==> src/rtl/median_stream_ctrl.sv <==
// rtl/median_stream_ctrl.sv - sequences line-buffer columns into the median filter and tags its output
module median_stream_ctrl #(
  parameter int COLUMN_NUM = 7,
  parameter int IMG_WIDTH  = 640,
  parameter int IMG_HEIGHT = 480,
  parameter int PIPE_LAT   = 5,
  parameter int CNT_W      = 10
) (
  input  logic clk,
  input  logic rst_n,
  input  logic frame_start,
  input  logic col_valid,
  output logic col_ready,
  output logic filt_refresh,
  output logic pix_valid,
  output logic pix_eol,
  output logic pix_eof,
  output logic busy,
  output logic frame_done,
  output logic err_underrun
);

  typedef enum logic [2:0] {
    S_IDLE,
    S_FLUSH,
    S_STREAM,
    S_DRAIN,
    S_ABORT
  } state_t;

  localparam logic [CNT_W-1:0] LAST_COL   = CNT_W'(IMG_WIDTH - 1);
  localparam logic [CNT_W-1:0] LAST_LINE  = CNT_W'(IMG_HEIGHT - 1);
  localparam logic [CNT_W-1:0] LAST_DRAIN = CNT_W'(PIPE_LAT - 1);
  localparam logic [CNT_W-1:0] FIRST_WIN  = CNT_W'(COLUMN_NUM - 1);

  state_t                    state_q, state_d;
  logic [CNT_W-1:0]          col_q, col_d;
  logic [CNT_W-1:0]          line_q, line_d;
  logic [CNT_W-1:0]          drain_q, drain_d;
  logic                      err_q, err_d;
  // Tag bits: [2] complete window, [1] end of line, [0] end of frame.
  logic [2:0]                tag_d;
  logic [PIPE_LAT-1:0][2:0]  tag_q;
  logic                      tag_clr;

  always_comb begin
    state_d      = state_q;
    col_d        = col_q;
    line_d       = line_q;
    drain_d      = drain_q;
    err_d        = err_q;
    col_ready    = 1'b0;
    filt_refresh = 1'b0;
    frame_done   = 1'b0;
    tag_clr      = 1'b0;
    tag_d        = 3'b000;
    case (state_q)
      S_IDLE: begin
        if (frame_start) begin
          state_d = S_FLUSH;
          line_d  = '0;
          err_d   = 1'b0;
        end
      end
      S_FLUSH: begin
        filt_refresh = 1'b1;
        col_d        = '0;
        state_d      = S_STREAM;
      end
      S_STREAM: begin
        col_ready = 1'b1;
        if (col_valid) begin
          tag_d[2] = (col_q >= FIRST_WIN);
          tag_d[1] = (col_q == LAST_COL);
          tag_d[0] = (col_q == LAST_COL) && (line_q == LAST_LINE);
          if (col_q == LAST_COL) begin
            state_d = S_DRAIN;
            drain_d = '0;
          end else begin
            col_d = col_q + CNT_W'(1);
          end
        end else begin
          // The filter cannot stall, so a missing column poisons the whole line.
          state_d = S_ABORT;
          err_d   = 1'b1;
          tag_clr = 1'b1;
        end
      end
      S_DRAIN: begin
        if (drain_q == LAST_DRAIN) begin
          if (line_q == LAST_LINE) begin
            state_d    = S_IDLE;
            frame_done = 1'b1;
          end else begin
            line_d  = line_q + CNT_W'(1);
            state_d = S_FLUSH;
          end
        end else begin
          drain_d = drain_q + CNT_W'(1);
        end
      end
      S_ABORT: begin
        filt_refresh = 1'b1;
        tag_clr      = 1'b1;
        state_d      = S_IDLE;
      end
      default: state_d = S_IDLE;
    endcase
  end

  always_ff @(posedge clk or negedge rst_n) begin
    if (!rst_n) begin
      state_q <= S_IDLE;
      col_q   <= '0;
      line_q  <= '0;
      drain_q <= '0;
      err_q   <= 1'b0;
      tag_q   <= '0;
    end else begin
      state_q <= state_d;
      col_q   <= col_d;
      line_q  <= line_d;
      drain_q <= drain_d;
      err_q   <= err_d;
      if (tag_clr) begin
        tag_q <= '0;
      end else begin
        tag_q[0] <= tag_d;
        for (int i = 1; i < PIPE_LAT; i++) tag_q[i] <= tag_q[i-1];
      end
    end
  end

  assign pix_valid    = tag_q[PIPE_LAT-1][2];
  assign pix_eol      = tag_q[PIPE_LAT-1][2] & tag_q[PIPE_LAT-1][1];
  assign pix_eof      = tag_q[PIPE_LAT-1][2] & tag_q[PIPE_LAT-1][0];
  assign busy         = (state_q != S_IDLE);
  assign err_underrun = err_q;

endmodule
==> config.mk <==
export PLATFORM = asap7
export DESIGN_NAME = median_stream_ctrl
export DESIGN_NICKNAME = d
export VERILOG_FILES = /design/src/rtl/median_stream_ctrl.sv
export SDC_FILE = /design/constraint.sdc
export NUM_CORES = 1
export LEC_CHECK = 0
export ABC_CLOCK_PERIOD_IN_PS = 509
export BUFFER_PORTS_ARGS = -buffer_cell BUFx2_ASAP7_75t_R
export CORE_ASPECT_RATIO = 2
export CORE_MARGIN = 2
export CORE_UTILIZATION = 50
export CORNER = BC
export CTS_CLUSTER_DIAMETER = 50
export DETAILED_ROUTE_END_ITERATION = 10
export GPL_ROUTABILITY_DRIVEN = 0
export HOLD_SLACK_MARGIN = 12.0
export PLACE_DENSITY_LB_ADDON = 0.25
export SLEW_MARGIN = 20
export SYNTH_ARGS = -nofsm -noshare
export SYNTH_HDL_FRONTEND = slang
export SYNTH_SLANG_ARGS = --single-unit
==> constraint.sdc <==
# times in ps, capacitances in fF
create_clock -name clk -period 509 [get_ports clk]
set_clock_uncertainty 15 [all_clocks]
set_input_delay 101.8 -clock clk [delete_from_list [all_inputs] [get_ports clk]]
set_output_delay 101.8 -clock clk [all_outputs]
set_load 2 [all_outputs]
=== Word-level counts from Yosys, hierarchy flattened ===
Index checks and enable logic that the tools add are counted.

* $add $sub $neg: 3
* $lt $le $gt $ge: 1
* Eq/ne operators: 16
* Muxes and demuxes: 30
* Bitwise logic cells: 2
* Reduce and logical (&&, ||, !) cells: 13

{| class="wikitable"
|+ Operators with widths
! cell !! count
|-
| two-way mux 10 bit || 8
|-
| case mux 10 bit (2 select lines) || 3
|-
| adder 10 x 1 -> 10 bit, second input constant || 3
|-
| two-way mux 3 bit || 6
|-
| != test 2 bit, second input constant || 8
|-
| two-way mux 15 bit || 1
|-
| case mux 3 bit (4 select lines) || 1
|-
| == test 10 bit, second input constant || 1
|-
| == test 10 x 3 -> 1 bit, second input constant || 1
|-
| == test 10 x 9 -> 1 bit, second input constant || 1
|-
| greater-or-equal comparator 10 x 3 -> 1 bit, second input constant || 1
|-
| two-way mux 1 bit || 9
|-
| AND reduction 3 bit || 3
|-
| AND reduction 4 bit || 2
|-
| nonzero test 2 bit || 4
|-
| == test 3 x 2 -> 1 bit, second input constant || 2
|-
| case mux 1 bit (2 select lines) || 2
|-
| == test 3 x 1 -> 1 bit, second input constant || 1
|-
| == test 3 bit, second input constant || 1
|-
| zero test 3 bit || 1
|-
| != test 3 bit, second input constant || 1
|-
| nonzero test 3 bit || 1
|-
| bitwise AND 1 bit || 2
|-
| OR reduction 2 bit || 1
|-
| logical AND 1 bit || 1
|}

* Register bits after elaboration: 49
* Input bits: 4
* Output and inout port bits: 8
* Word-level logic and storage cells: 75

=== Longest topological paths before layout ===
Gate-level depths: netlist of the first run.

* Depth after elaboration: 5
* Gate-level depth with buffers: 7
* Gate-level depth less buffers: 5

=== Least setup slack after synthesis of the first run ===
Ideal clock, no wire load.

* Path type: register to output
* Start point: register state_q[0]
* End point: output port frame_done
* Arrival: 160.1 ps
* Required time: 392.2 ps
* Path slack: 232.1 ps
* Cell stages (with the launch flop): 7
* Buffers on the path: 2
* Cell sequence: DFFASRHQNx1 -> BUFx6f -> INVx5 -> AND3x1 -> BUFx6f -> AND4x2 -> AND3x1

* Cells in the longest elaborated chain, start to end: 2

{| class="wikitable"
|+ RTL lines
! element !! RTL line !! RTL
|-
| start, declared || 36 || <nowiki>state_t state_q, state_d;</nowiki>
|-
| start signal, assigned || 120 || <nowiki>state_q <= state_d;</nowiki>
|-
| == test 3 x 2 -> 1 bit || 57 || <nowiki>case (state_q)</nowiki>
|-
| two-way mux 1 bit || 57 ||
|-
| end, declared || 19 || <nowiki>output logic frame_done,</nowiki>
|}

No other way between the ends.

=== Worst setup path after layout of the first run ===
* Start point: register state_q[1]
* End point: output port frame_done

Same word-level chain as after synthesis.

==> results of run 1 <==
-- stage by stage --
| stage | hold slack, ps | cells | util [%] | power, mW | setup slack (ps) |
|---|---|---|---|---|---|
| global route | 19.1 | 395 | 58.6 | 0.500 | 134 |
| detailed placement | 21.3 | 387 | 57.5 | 0.405 | 192 |
| global placement | 21.2 | 387 | 57.5 | 0.404 | 193 |
| CTS | 18.9 | 395 | 58.6 | 0.484 | 141 |
| floorplan | 20.4 | 297 | - | 0.394 | 232 |
| finish | 18.8 | 395 | 58.6 | 0.483 | 141 |
-- cell families (layout without fill, tap and decap cells) --
group                  after synthesis  after routing  share of synthesized area (%)
AND/OR/NAND/NOR                    113            113                           28.9
flip-flops                          49             49                           48.5
AO/OA/AOI/OAI                       43             43                           13.7
buffers and inverters               37             45                           6.28
XOR/XNOR                             6              6                           2.51
other                                1             49                          0.114
-- registers in the layout (all words and copies together) (netlist names) --
name          count
pix_valid         1
err_underrun      1
tag_q            14
line_q           10
drain_q          10
state_q           3
col_q            10
-- area by class of cell --
| type | count | area (um2) |
|---|---|---|
| fill | 398 | 30.7 |
| sequential | 49 | 18.6 |
| multi-input combinational | 162 | 17.3 |
| tap | 90 | 2.62 |
| tie | 49 | 2.14 |
| inverter | 26 | 1.24 |
| timing repair buffer | 11 | 0.802 |
| clock buffer | 5 | 0.510 |
| clock inverter | 3 | 0.292 |
-- power breakdown --
group / switching, mW / internal (mW) / total (mW) / leakage, nW
Sequential: 0.0489 / 0.133 / 0.181 / 5.04
Clock: 0.0516 / 0.0283 / 0.0800 / 0.609
Combinational: 0.125 / 0.0966 / 0.221 / 12.4
-- worst paths after layout --
check	end	slack, ps	start
worst max-delay path	frame_done	141	state_q[1]$_DFFE_PN0P_
worst min-delay path	tag_q[5]$_DFF_PN0_	19	tag_q[2]$_DFF_PN0_
worst max register to register	line_q[6]$_DFFE_PN0P_	207	state_q[2]$_DFFE_PN0P_
worst min register to register	tag_q[5]$_DFF_PN0_	19	tag_q[2]$_DFF_PN0_
max in group asynchronous	col_q[7]$_DFFE_PN0P_	374	rst_n
min in group asynchronous	drain_q[9]$_DFFE_PN0P_	68	rst_n
-- critical path, cell delays in order, from the launching register on --
cell and delay [ps]:
DFFASRHQNx1 73, INVx3 16, AND3x1 40, AND4x2 41, AND3x1 19, BUFx2 15
-- per-layer routing --
metal	share of wire, %	up-vias	global-route usage, %
M7	0	-	0
M6	0	0	0
M5	2.8	0	1.92
M4	5.1	15	1.14
M3	59	100	11.9
M2	33	1429	9.73
M1	-	939	-
-- synthesized netlist by cell type (3+ instances only) --
cell type	n	area share, %
AND2x2	9	2.1
AND3x1	14	3.2
AND4x1	10	2.7
AO21x1	9	2.1
AOI21x1	3	0.91
AOI22x1	4	1.5
BUFx2	4	0.76
BUFx6f	4	1.5
DFFASRHQNx1	49	48
INVx1	23	2.6
NAND2x1	9	2.1
NOR2x1	25	5.7
OA21x2	7	1.9
OA22x2	3	1.1
OAI21x1	5	1.5
OAI22x1	4	1.5
OR2x2	4	0.91
OR3x1	12	2.7
OR4x1	16	4.3
OR5x1	5	1.5
XOR2x2	4	1.7
-- cell usage in the layout (no fill, tap or decap), types with 7 or more instances in the layout --
cell type,n
INVx1,23
AO21x1,9
NOR2x1,25
NAND2x1,9
TIEHIx1,49
OR4x1,16
DFFASRHQNx1,49
OA21x2,7
AND4x1,10
BUFx2,11
OR3x1,12
AND2x2,9
AND3x1,14
==> impl_metrics.toml, run 1 <==
[status]
outcome = "finished clean"

[clock_network]
htree_num_levels = 2
postCtsSetupRepairBufs = 0
clk_latency_ps = 45
cts_hold_buf = 0
cts_tree = "done"
root_buffer = "BUFx4"
path_clk_slew_ps = 23
clk_path_buf_depth = 2
cts_made_buffers = 5
cts_num_sinks = 49
ctsResizeCount = 0

[detailed_routing]
dr_wl_m3_um = 405
remaining_drc_errors = 0
wl_m4_um = 35
avgViaCountPerCell = 6.29
first_iter_violations = 86
wl_per_cell_um = 1.73
wl_m2_um = 222
num_vias = 2483
dr.pass1.iters = 2
wirelength_um = 682
ant_nets = 0

[yosys]
async_flop_share_pct = 100
ys_seq_elements = 49
yosys.cell_types.count = 40
syn_area_per_cell_um2 = 0.154
ys_seq_area_share_pct = 48.5
synth_cells = 249
synth_area_um2 = 38.3
synthFlopType = "DFFASRHQNx1"
yosys_warnings = 1

[placement]
portBuffers = 11
placedInstanceArea_um2 = 42.7
hpwl_um = 487

[grt]
track_usage_pct = 5.14
grt_pass1_vias = 2328
grt_pass1_wl_mm = 1.10
grt-ovfl-total = 0
grt_max_degree = 50

[critical_path]
critPathRequiredTime_ps = 392
worstSetupStartpointType = "flip-flop"
path_max_fanout = 10
crit_path_end_kind = "output port"
path_class = "flip-flop to output port"
reg2reg_depth = 5
arrival_ps = 251

[timing]
tightest_slew_ps = 172
slew_viol_final = 0
fin_setup_tns_ps = 0
period_share_pct = 72.3
finalSetupViolCount = 0
post-route-min-period_ps = 368
rsz0062_at_grt = "false"
hold_violations = 0
timing.fmax_mhz = 2720
slew_headroom_pct = 46.3

[power_and_ir_drop]
leakage_nw = 18.0
p_per_area_mw_per_mm2 = 11100
ir_drop_mv = 2.15

[floorplanning]
fp.dieW_um = 10.2
start_util_pct = 51.7
dieArea_um2 = 167
rows = 45
core_region_area_um2 = 74.1
die_h_um = 16.4
num_io_pins = 12

[final_layout]
fin_nets = 308
final_area_um2 = 43.5
n_antenna_cell = 0
drive_gt1_share_pct = 20.3
synthToLayoutAreaGrowth_pct = 13.5

[min_path]
hold-path-cell-count = 1
hold_class = "flip-flop to flip-flop"

[run]
drv_cap = 0
(Power assumes the default switching activity.)
==> inputs of run 2 (changes only) <==
--- a/config.mk
+++ b/config.mk
@@ -5,7 +5,7 @@
 export SDC_FILE = /design/constraint.sdc
 export NUM_CORES = 1
 export LEC_CHECK = 0
-export ABC_CLOCK_PERIOD_IN_PS = 509
+export ABC_CLOCK_PERIOD_IN_PS = 340
 export BUFFER_PORTS_ARGS = -buffer_cell BUFx2_ASAP7_75t_R
 export CORE_ASPECT_RATIO = 2
 export CORE_MARGIN = 2
==> constraint.sdc (replaced) <==
# times in ps, capacitances in fF
create_clock -name clk -period 340 [get_ports clk]
set_clock_uncertainty 15 [all_clocks]
set_input_delay 68 -clock clk [delete_from_list [all_inputs] [get_ports clk]]
set_output_delay 68 -clock clk [all_outputs]
set_load 2 [all_outputs]
==> impl_metrics.toml, run 2 (same netlist as run 1, synthesis figures left out) <==
[clock_network]
htree_num_levels = 2
cts_num_sinks = 49
ctsResizeCount = 0
clk_latency_ps = 45
cts_made_buffers = 5
root_buffer = "BUFx4"
postCtsSetupRepairBufs = 0
cts_tree = "done"
clk_path_buf_depth = 2
cts_hold_buf = 0
path_clk_slew_ps = 23

[floorplanning]
start_util_pct = 51.7
fp.dieW_um = 10.2
die_h_um = 16.4
rows = 45
core_region_area_um2 = 74.1
dieArea_um2 = 167
num_io_pins = 12

[critical_path]
critPathRequiredTime_ps = 257
cp_slowest_cell = "DFFASRHQNx1"
reg2reg_depth = 5
arrival_ps = 241
r2r-start = "state_q[2]$_DFFE_PN0P_"
startpoint = "state_q[2]$_DFFE_PN0P_"
path_class = "flip-flop to output port"
cp_slowest_stage_delay_ps = 69
path_max_fanout = 9
crit_path_end_kind = "output port"
crit_chain = "AND3x1 -> AND4x2 -> AND3x1 -> BUFx2"
worstSetupStartpointType = "flip-flop"
crit_path_frequent_cell = "AND3x1"

[timing]
period_share_pct = 95.2
finalSetupViolCount = 0
rsz0062_at_grt = "false"
hold_violations = 0
fin_setup_tns_ps = 0
setup_slack_ps = 16.2
tightest_slew_ps = 167
slew_viol_final = 0
slew_headroom_pct = 47.9
holdWs_ps = 15.6
timing.fmax_mhz = 3090
post-route-min-period_ps = 324

[final_layout]
mostFrequentLayoutCells = "49 x DFFASRHQNx1, 49 x TIEHIx1, 25 x NOR2x1"
max_flop_register = "tag_q"
synthToLayoutAreaGrowth_pct = 14.8
utilization_pct = 59.3
n_antenna_cell = 0
largest_reg_flops = 14
drive_gt1_share_pct = 21.1
final_area_um2 = 44.0
fin_cells = 398
fin_nets = 311

[placement]
hpwl_um = 498
placedInstanceArea_um2 = 42.9
portBuffers = 11
placed_cells = 390
place_ws_ps = 66.4

[detailed_routing]
remaining_drc_errors = 0
ant_nets = 0
wirelength_um = 673
wl_per_cell_um = 1.69
avgViaCountPerCell = 6.24
num_vias = 2485
dr.pass1.iters = 2
first_iter_violations = 54

[grt]
track_usage_pct = 5.27
grt_pass1_wl_mm = 1.15
grt_max_degree = 50
grt_pass1_vias = 2375
grt-ovfl-total = 0

[power_and_ir_drop]
ir_drop_mv = 3.90
leakage_nw = 18.3
fin_total_pwr_uw = 736
p_per_area_mw_per_mm2 = 16700

[status]
outcome = "finished clean"

[run]
drv_cap = 0

[min_path]
hold-path-cell-count = 2
min_from = "col_valid"
hold_class = "primary input to flip-flop"
[run 2: changes by cell type in the layout (fill, tap and decap cells not counted)]
cell	change
BUFx3	+3
CKINVDCx6p67	+1
INVx4	+1
INVx5	-2
[run 2: power by group]
part / switching, mW / total, mW / internal, mW / leakage [nW]
clock network: 0.0799 / 0.123 / 0.0432 / 0.627
logic: 0.203 / 0.355 / 0.152 / 12.6
registers: 0.0595 / 0.258 / 0.198 / 5.04
[run 2: path summary, 6_finish.rpt]
kind	endpoint	slack [ps]
setup / recovery	frame_done	16
hold / removal	err_underrun$_DFFE_PN0P_	16
setup reg to reg	line_q[4]$_DFFE_PN0P_	91
hold reg to reg	tag_q[5]$_DFF_PN0_	19
max in group asynchronous	col_q[7]$_DFFE_PN0P_	240
min in group asynchronous	line_q[8]$_DFFE_PN0P_	33
[run 2: area by class of cell]
cell class,instances,area (um2)
multi-input cells,162,17.3
well taps,90,2.62
clock inverters,3,0.525
repair buffers,14,1.06
fillers,423,30.2
inverters,26,1.24
tie cells,49,2.14
clock buffers,5,0.510
flip-flops and latches,49,18.6
[run 2: worst max-delay path, delay by kind of cell (launching register included)]
family	cells	cell delay, ps
simple gates	3	108
buf+inv	1	16
flops	1	69
[run 2: per-layer routing]
layer  wire length [um]  global-route usage [%]  share of wire (%)
M2                  231                    10.2                 34
M3                  389                    12.1                 58
M4                   31                    1.04                4.6
M5                   21                    1.89                3.1
M6                    0                       0                  0
M7                    0                       0                  0
==> inputs of run 3 (changes only) <==
--- a/config.mk
+++ b/config.mk
@@ -7,6 +7,8 @@
 export LEC_CHECK = 0
 export ABC_CLOCK_PERIOD_IN_PS = 340
 export BUFFER_PORTS_ARGS = -buffer_cell BUFx2_ASAP7_75t_R
+export CELL_PAD_IN_SITES_DETAIL_PLACEMENT = 0
+export CELL_PAD_IN_SITES_GLOBAL_PLACEMENT = 1
 export CORE_ASPECT_RATIO = 2
 export CORE_MARGIN = 2
 export CORE_UTILIZATION = 50
==> impl_metrics.toml, run 3 (same netlist as run 1, synthesis figures left out) <==
[status]
outcome = "finished clean"

[clock_network]
clk_path_buf_depth = 2
cts_num_sinks = 49
htree_num_levels = 2
postCtsSetupRepairBufs = 0
root_buffer = "BUFx4"
clk_latency_ps = 45
cts_hold_buf = 0
path_clk_slew_ps = 23
cts_tree = "done"
ctsResizeCount = 0
cts_made_buffers = 5

[timing]
timing.fmax_mhz = 3220
period_share_pct = 91.2
hold_violations = 0
slew_headroom_pct = 45.1
tightest_slew_ps = 176
rsz0062_at_grt = "false"
finalSetupViolCount = 0
fin_setup_tns_ps = 0
slew_viol_final = 0
post-route-min-period_ps = 310

[floorplanning]
rows = 45
num_io_pins = 12
start_util_pct = 51.7
dieArea_um2 = 167
core_region_area_um2 = 74.1
fp.dieW_um = 10.2
die_h_um = 16.4

[critical_path]
crit_path_end_kind = "output port"
cp_slowest_stage_delay_ps = 55
cp_slowest_cell = "DFFASRHQNx1"
arrival_ps = 227
crit_path_frequent_cell = "AND3x1"
crit_chain = "INVx5 -> AND3x1 -> AND4x2 -> AND3x1 -> BUFx2"
path_max_fanout = 9
worstSetupStartpointType = "flip-flop"
critPathRequiredTime_ps = 257
path_class = "flip-flop to output port"

[final_layout]
synthToLayoutAreaGrowth_pct = 14.4
fin_nets = 312
drive_gt1_share_pct = 21.4
n_antenna_cell = 0
max_flop_register = "tag_q"
mostFrequentLayoutCells = "49 x DFFASRHQNx1, 49 x TIEHIx1, 25 x NOR2x1"
largest_reg_flops = 14
utilization_pct = 59.1

[detailed_routing]
avgViaCountPerCell = 6.19
first_iter_violations = 33
remaining_drc_errors = 0
wl_m2_um = 231
wl_per_cell_um = 1.72
num_vias = 2469
ant_nets = 0
dr_wl_m3_um = 400
dr.pass1.iters = 2
wl_m4_um = 31
wirelength_um = 686

[grt]
grt_max_degree = 50
track_usage_pct = 5.16
grt_pass1_wl_mm = 1.12
grt_pass1_vias = 2279
grt-ovfl-total = 0

[placement]
portBuffers = 11
hpwl_um = 508

[power_and_ir_drop]
p_per_area_mw_per_mm2 = 16800
ir_drop_mv = 3.09
leakage_nw = 18.4

[min_path]
hold_class = "primary input to flip-flop"

[run]
drv_cap = 0
-- run 3: cell types whose count changed in the layout (fill, tap and decap cells not counted), sizes merged --
| cell | previous run | this run |
|---|---|---|
| CKINVDC | 1 | 0 |
| INV | 28 | 29 |
| BUF | 19 | 20 |
-- run 3: per-stage QoR --
stage	cell area [um2]	power (mW)	cells	setup slack [ps]	hold WS [ps]
final	43.8	0.736	399	29.9	16.4
after global routing	43.8	0.761	399	22.2	15.1
after CTS	43.8	0.738	399	28.3	15.5
after detailed placement	43.0	0.620	391	80.0	21.5
after global placement	43.0	0.619	391	80.8	20.8
after floorplan	40.4	0.590	297	96.9	20.4
-- run 3: path summary, 6_finish.rpt --
path,from,end,slack [ps],cells after the start
worst min register to register,tag_q[5]$_DFF_PN0_,tag_q[8]$_DFF_PN0_,21,1
min in group asynchronous,rst_n,pix_valid$_DFF_PN0_,30,1
worst max-delay path,state_q[0]$_DFFE_PN0P_,frame_done,30,5
max in group asynchronous,rst_n,drain_q[8]$_DFFE_PN0P_,235,1
worst max register to register,state_q[0]$_DFFE_PN0P_,line_q[4]$_DFFE_PN0P_,97,5
worst min-delay path,col_valid,err_underrun$_DFFE_PN0P_,16,2
-- run 3: critical path: cells and delay by family, from the launching register on --
family	cells	cell delay [ps]
buffers and inverters	2	26
AND/OR/NAND/NOR	3	98
flip-flops	1	55
-- run 3: cell type report --
type / instances / area, um2
clock buffer: 5 / 0.510
clock inverter: 3 / 0.292
fill: 442 / 30.3
inverter: 26 / 1.24
multi-input combinational: 162 / 17.3
sequential: 49 / 18.6
tap: 90 / 2.62
tie: 49 / 2.14
timing repair buffer: 15 / 1.15
-- run 3: metal layers --
metal / GRT usage, % / vias to the layer above / part of all wire [%]
M1: - / 946 / -
M2: 9.65 / 1413 / 34
M3: 12.1 / 98 / 58
M4: 0.969 / 12 / 4.5
M5: 2.02 / 0 / 3.2
M6: 0 / 0 / 0
M7: 0 / - / 0
-- run 3: where the power goes --
group / leakage [nW] / total, mW / switching, mW / internal (mW)
Clock: 0.609 / 0.120 / 0.0780 / 0.0424
Combinational: 12.7 / 0.361 / 0.208 / 0.153
Sequential: 5.04 / 0.255 / 0.0564 / 0.198
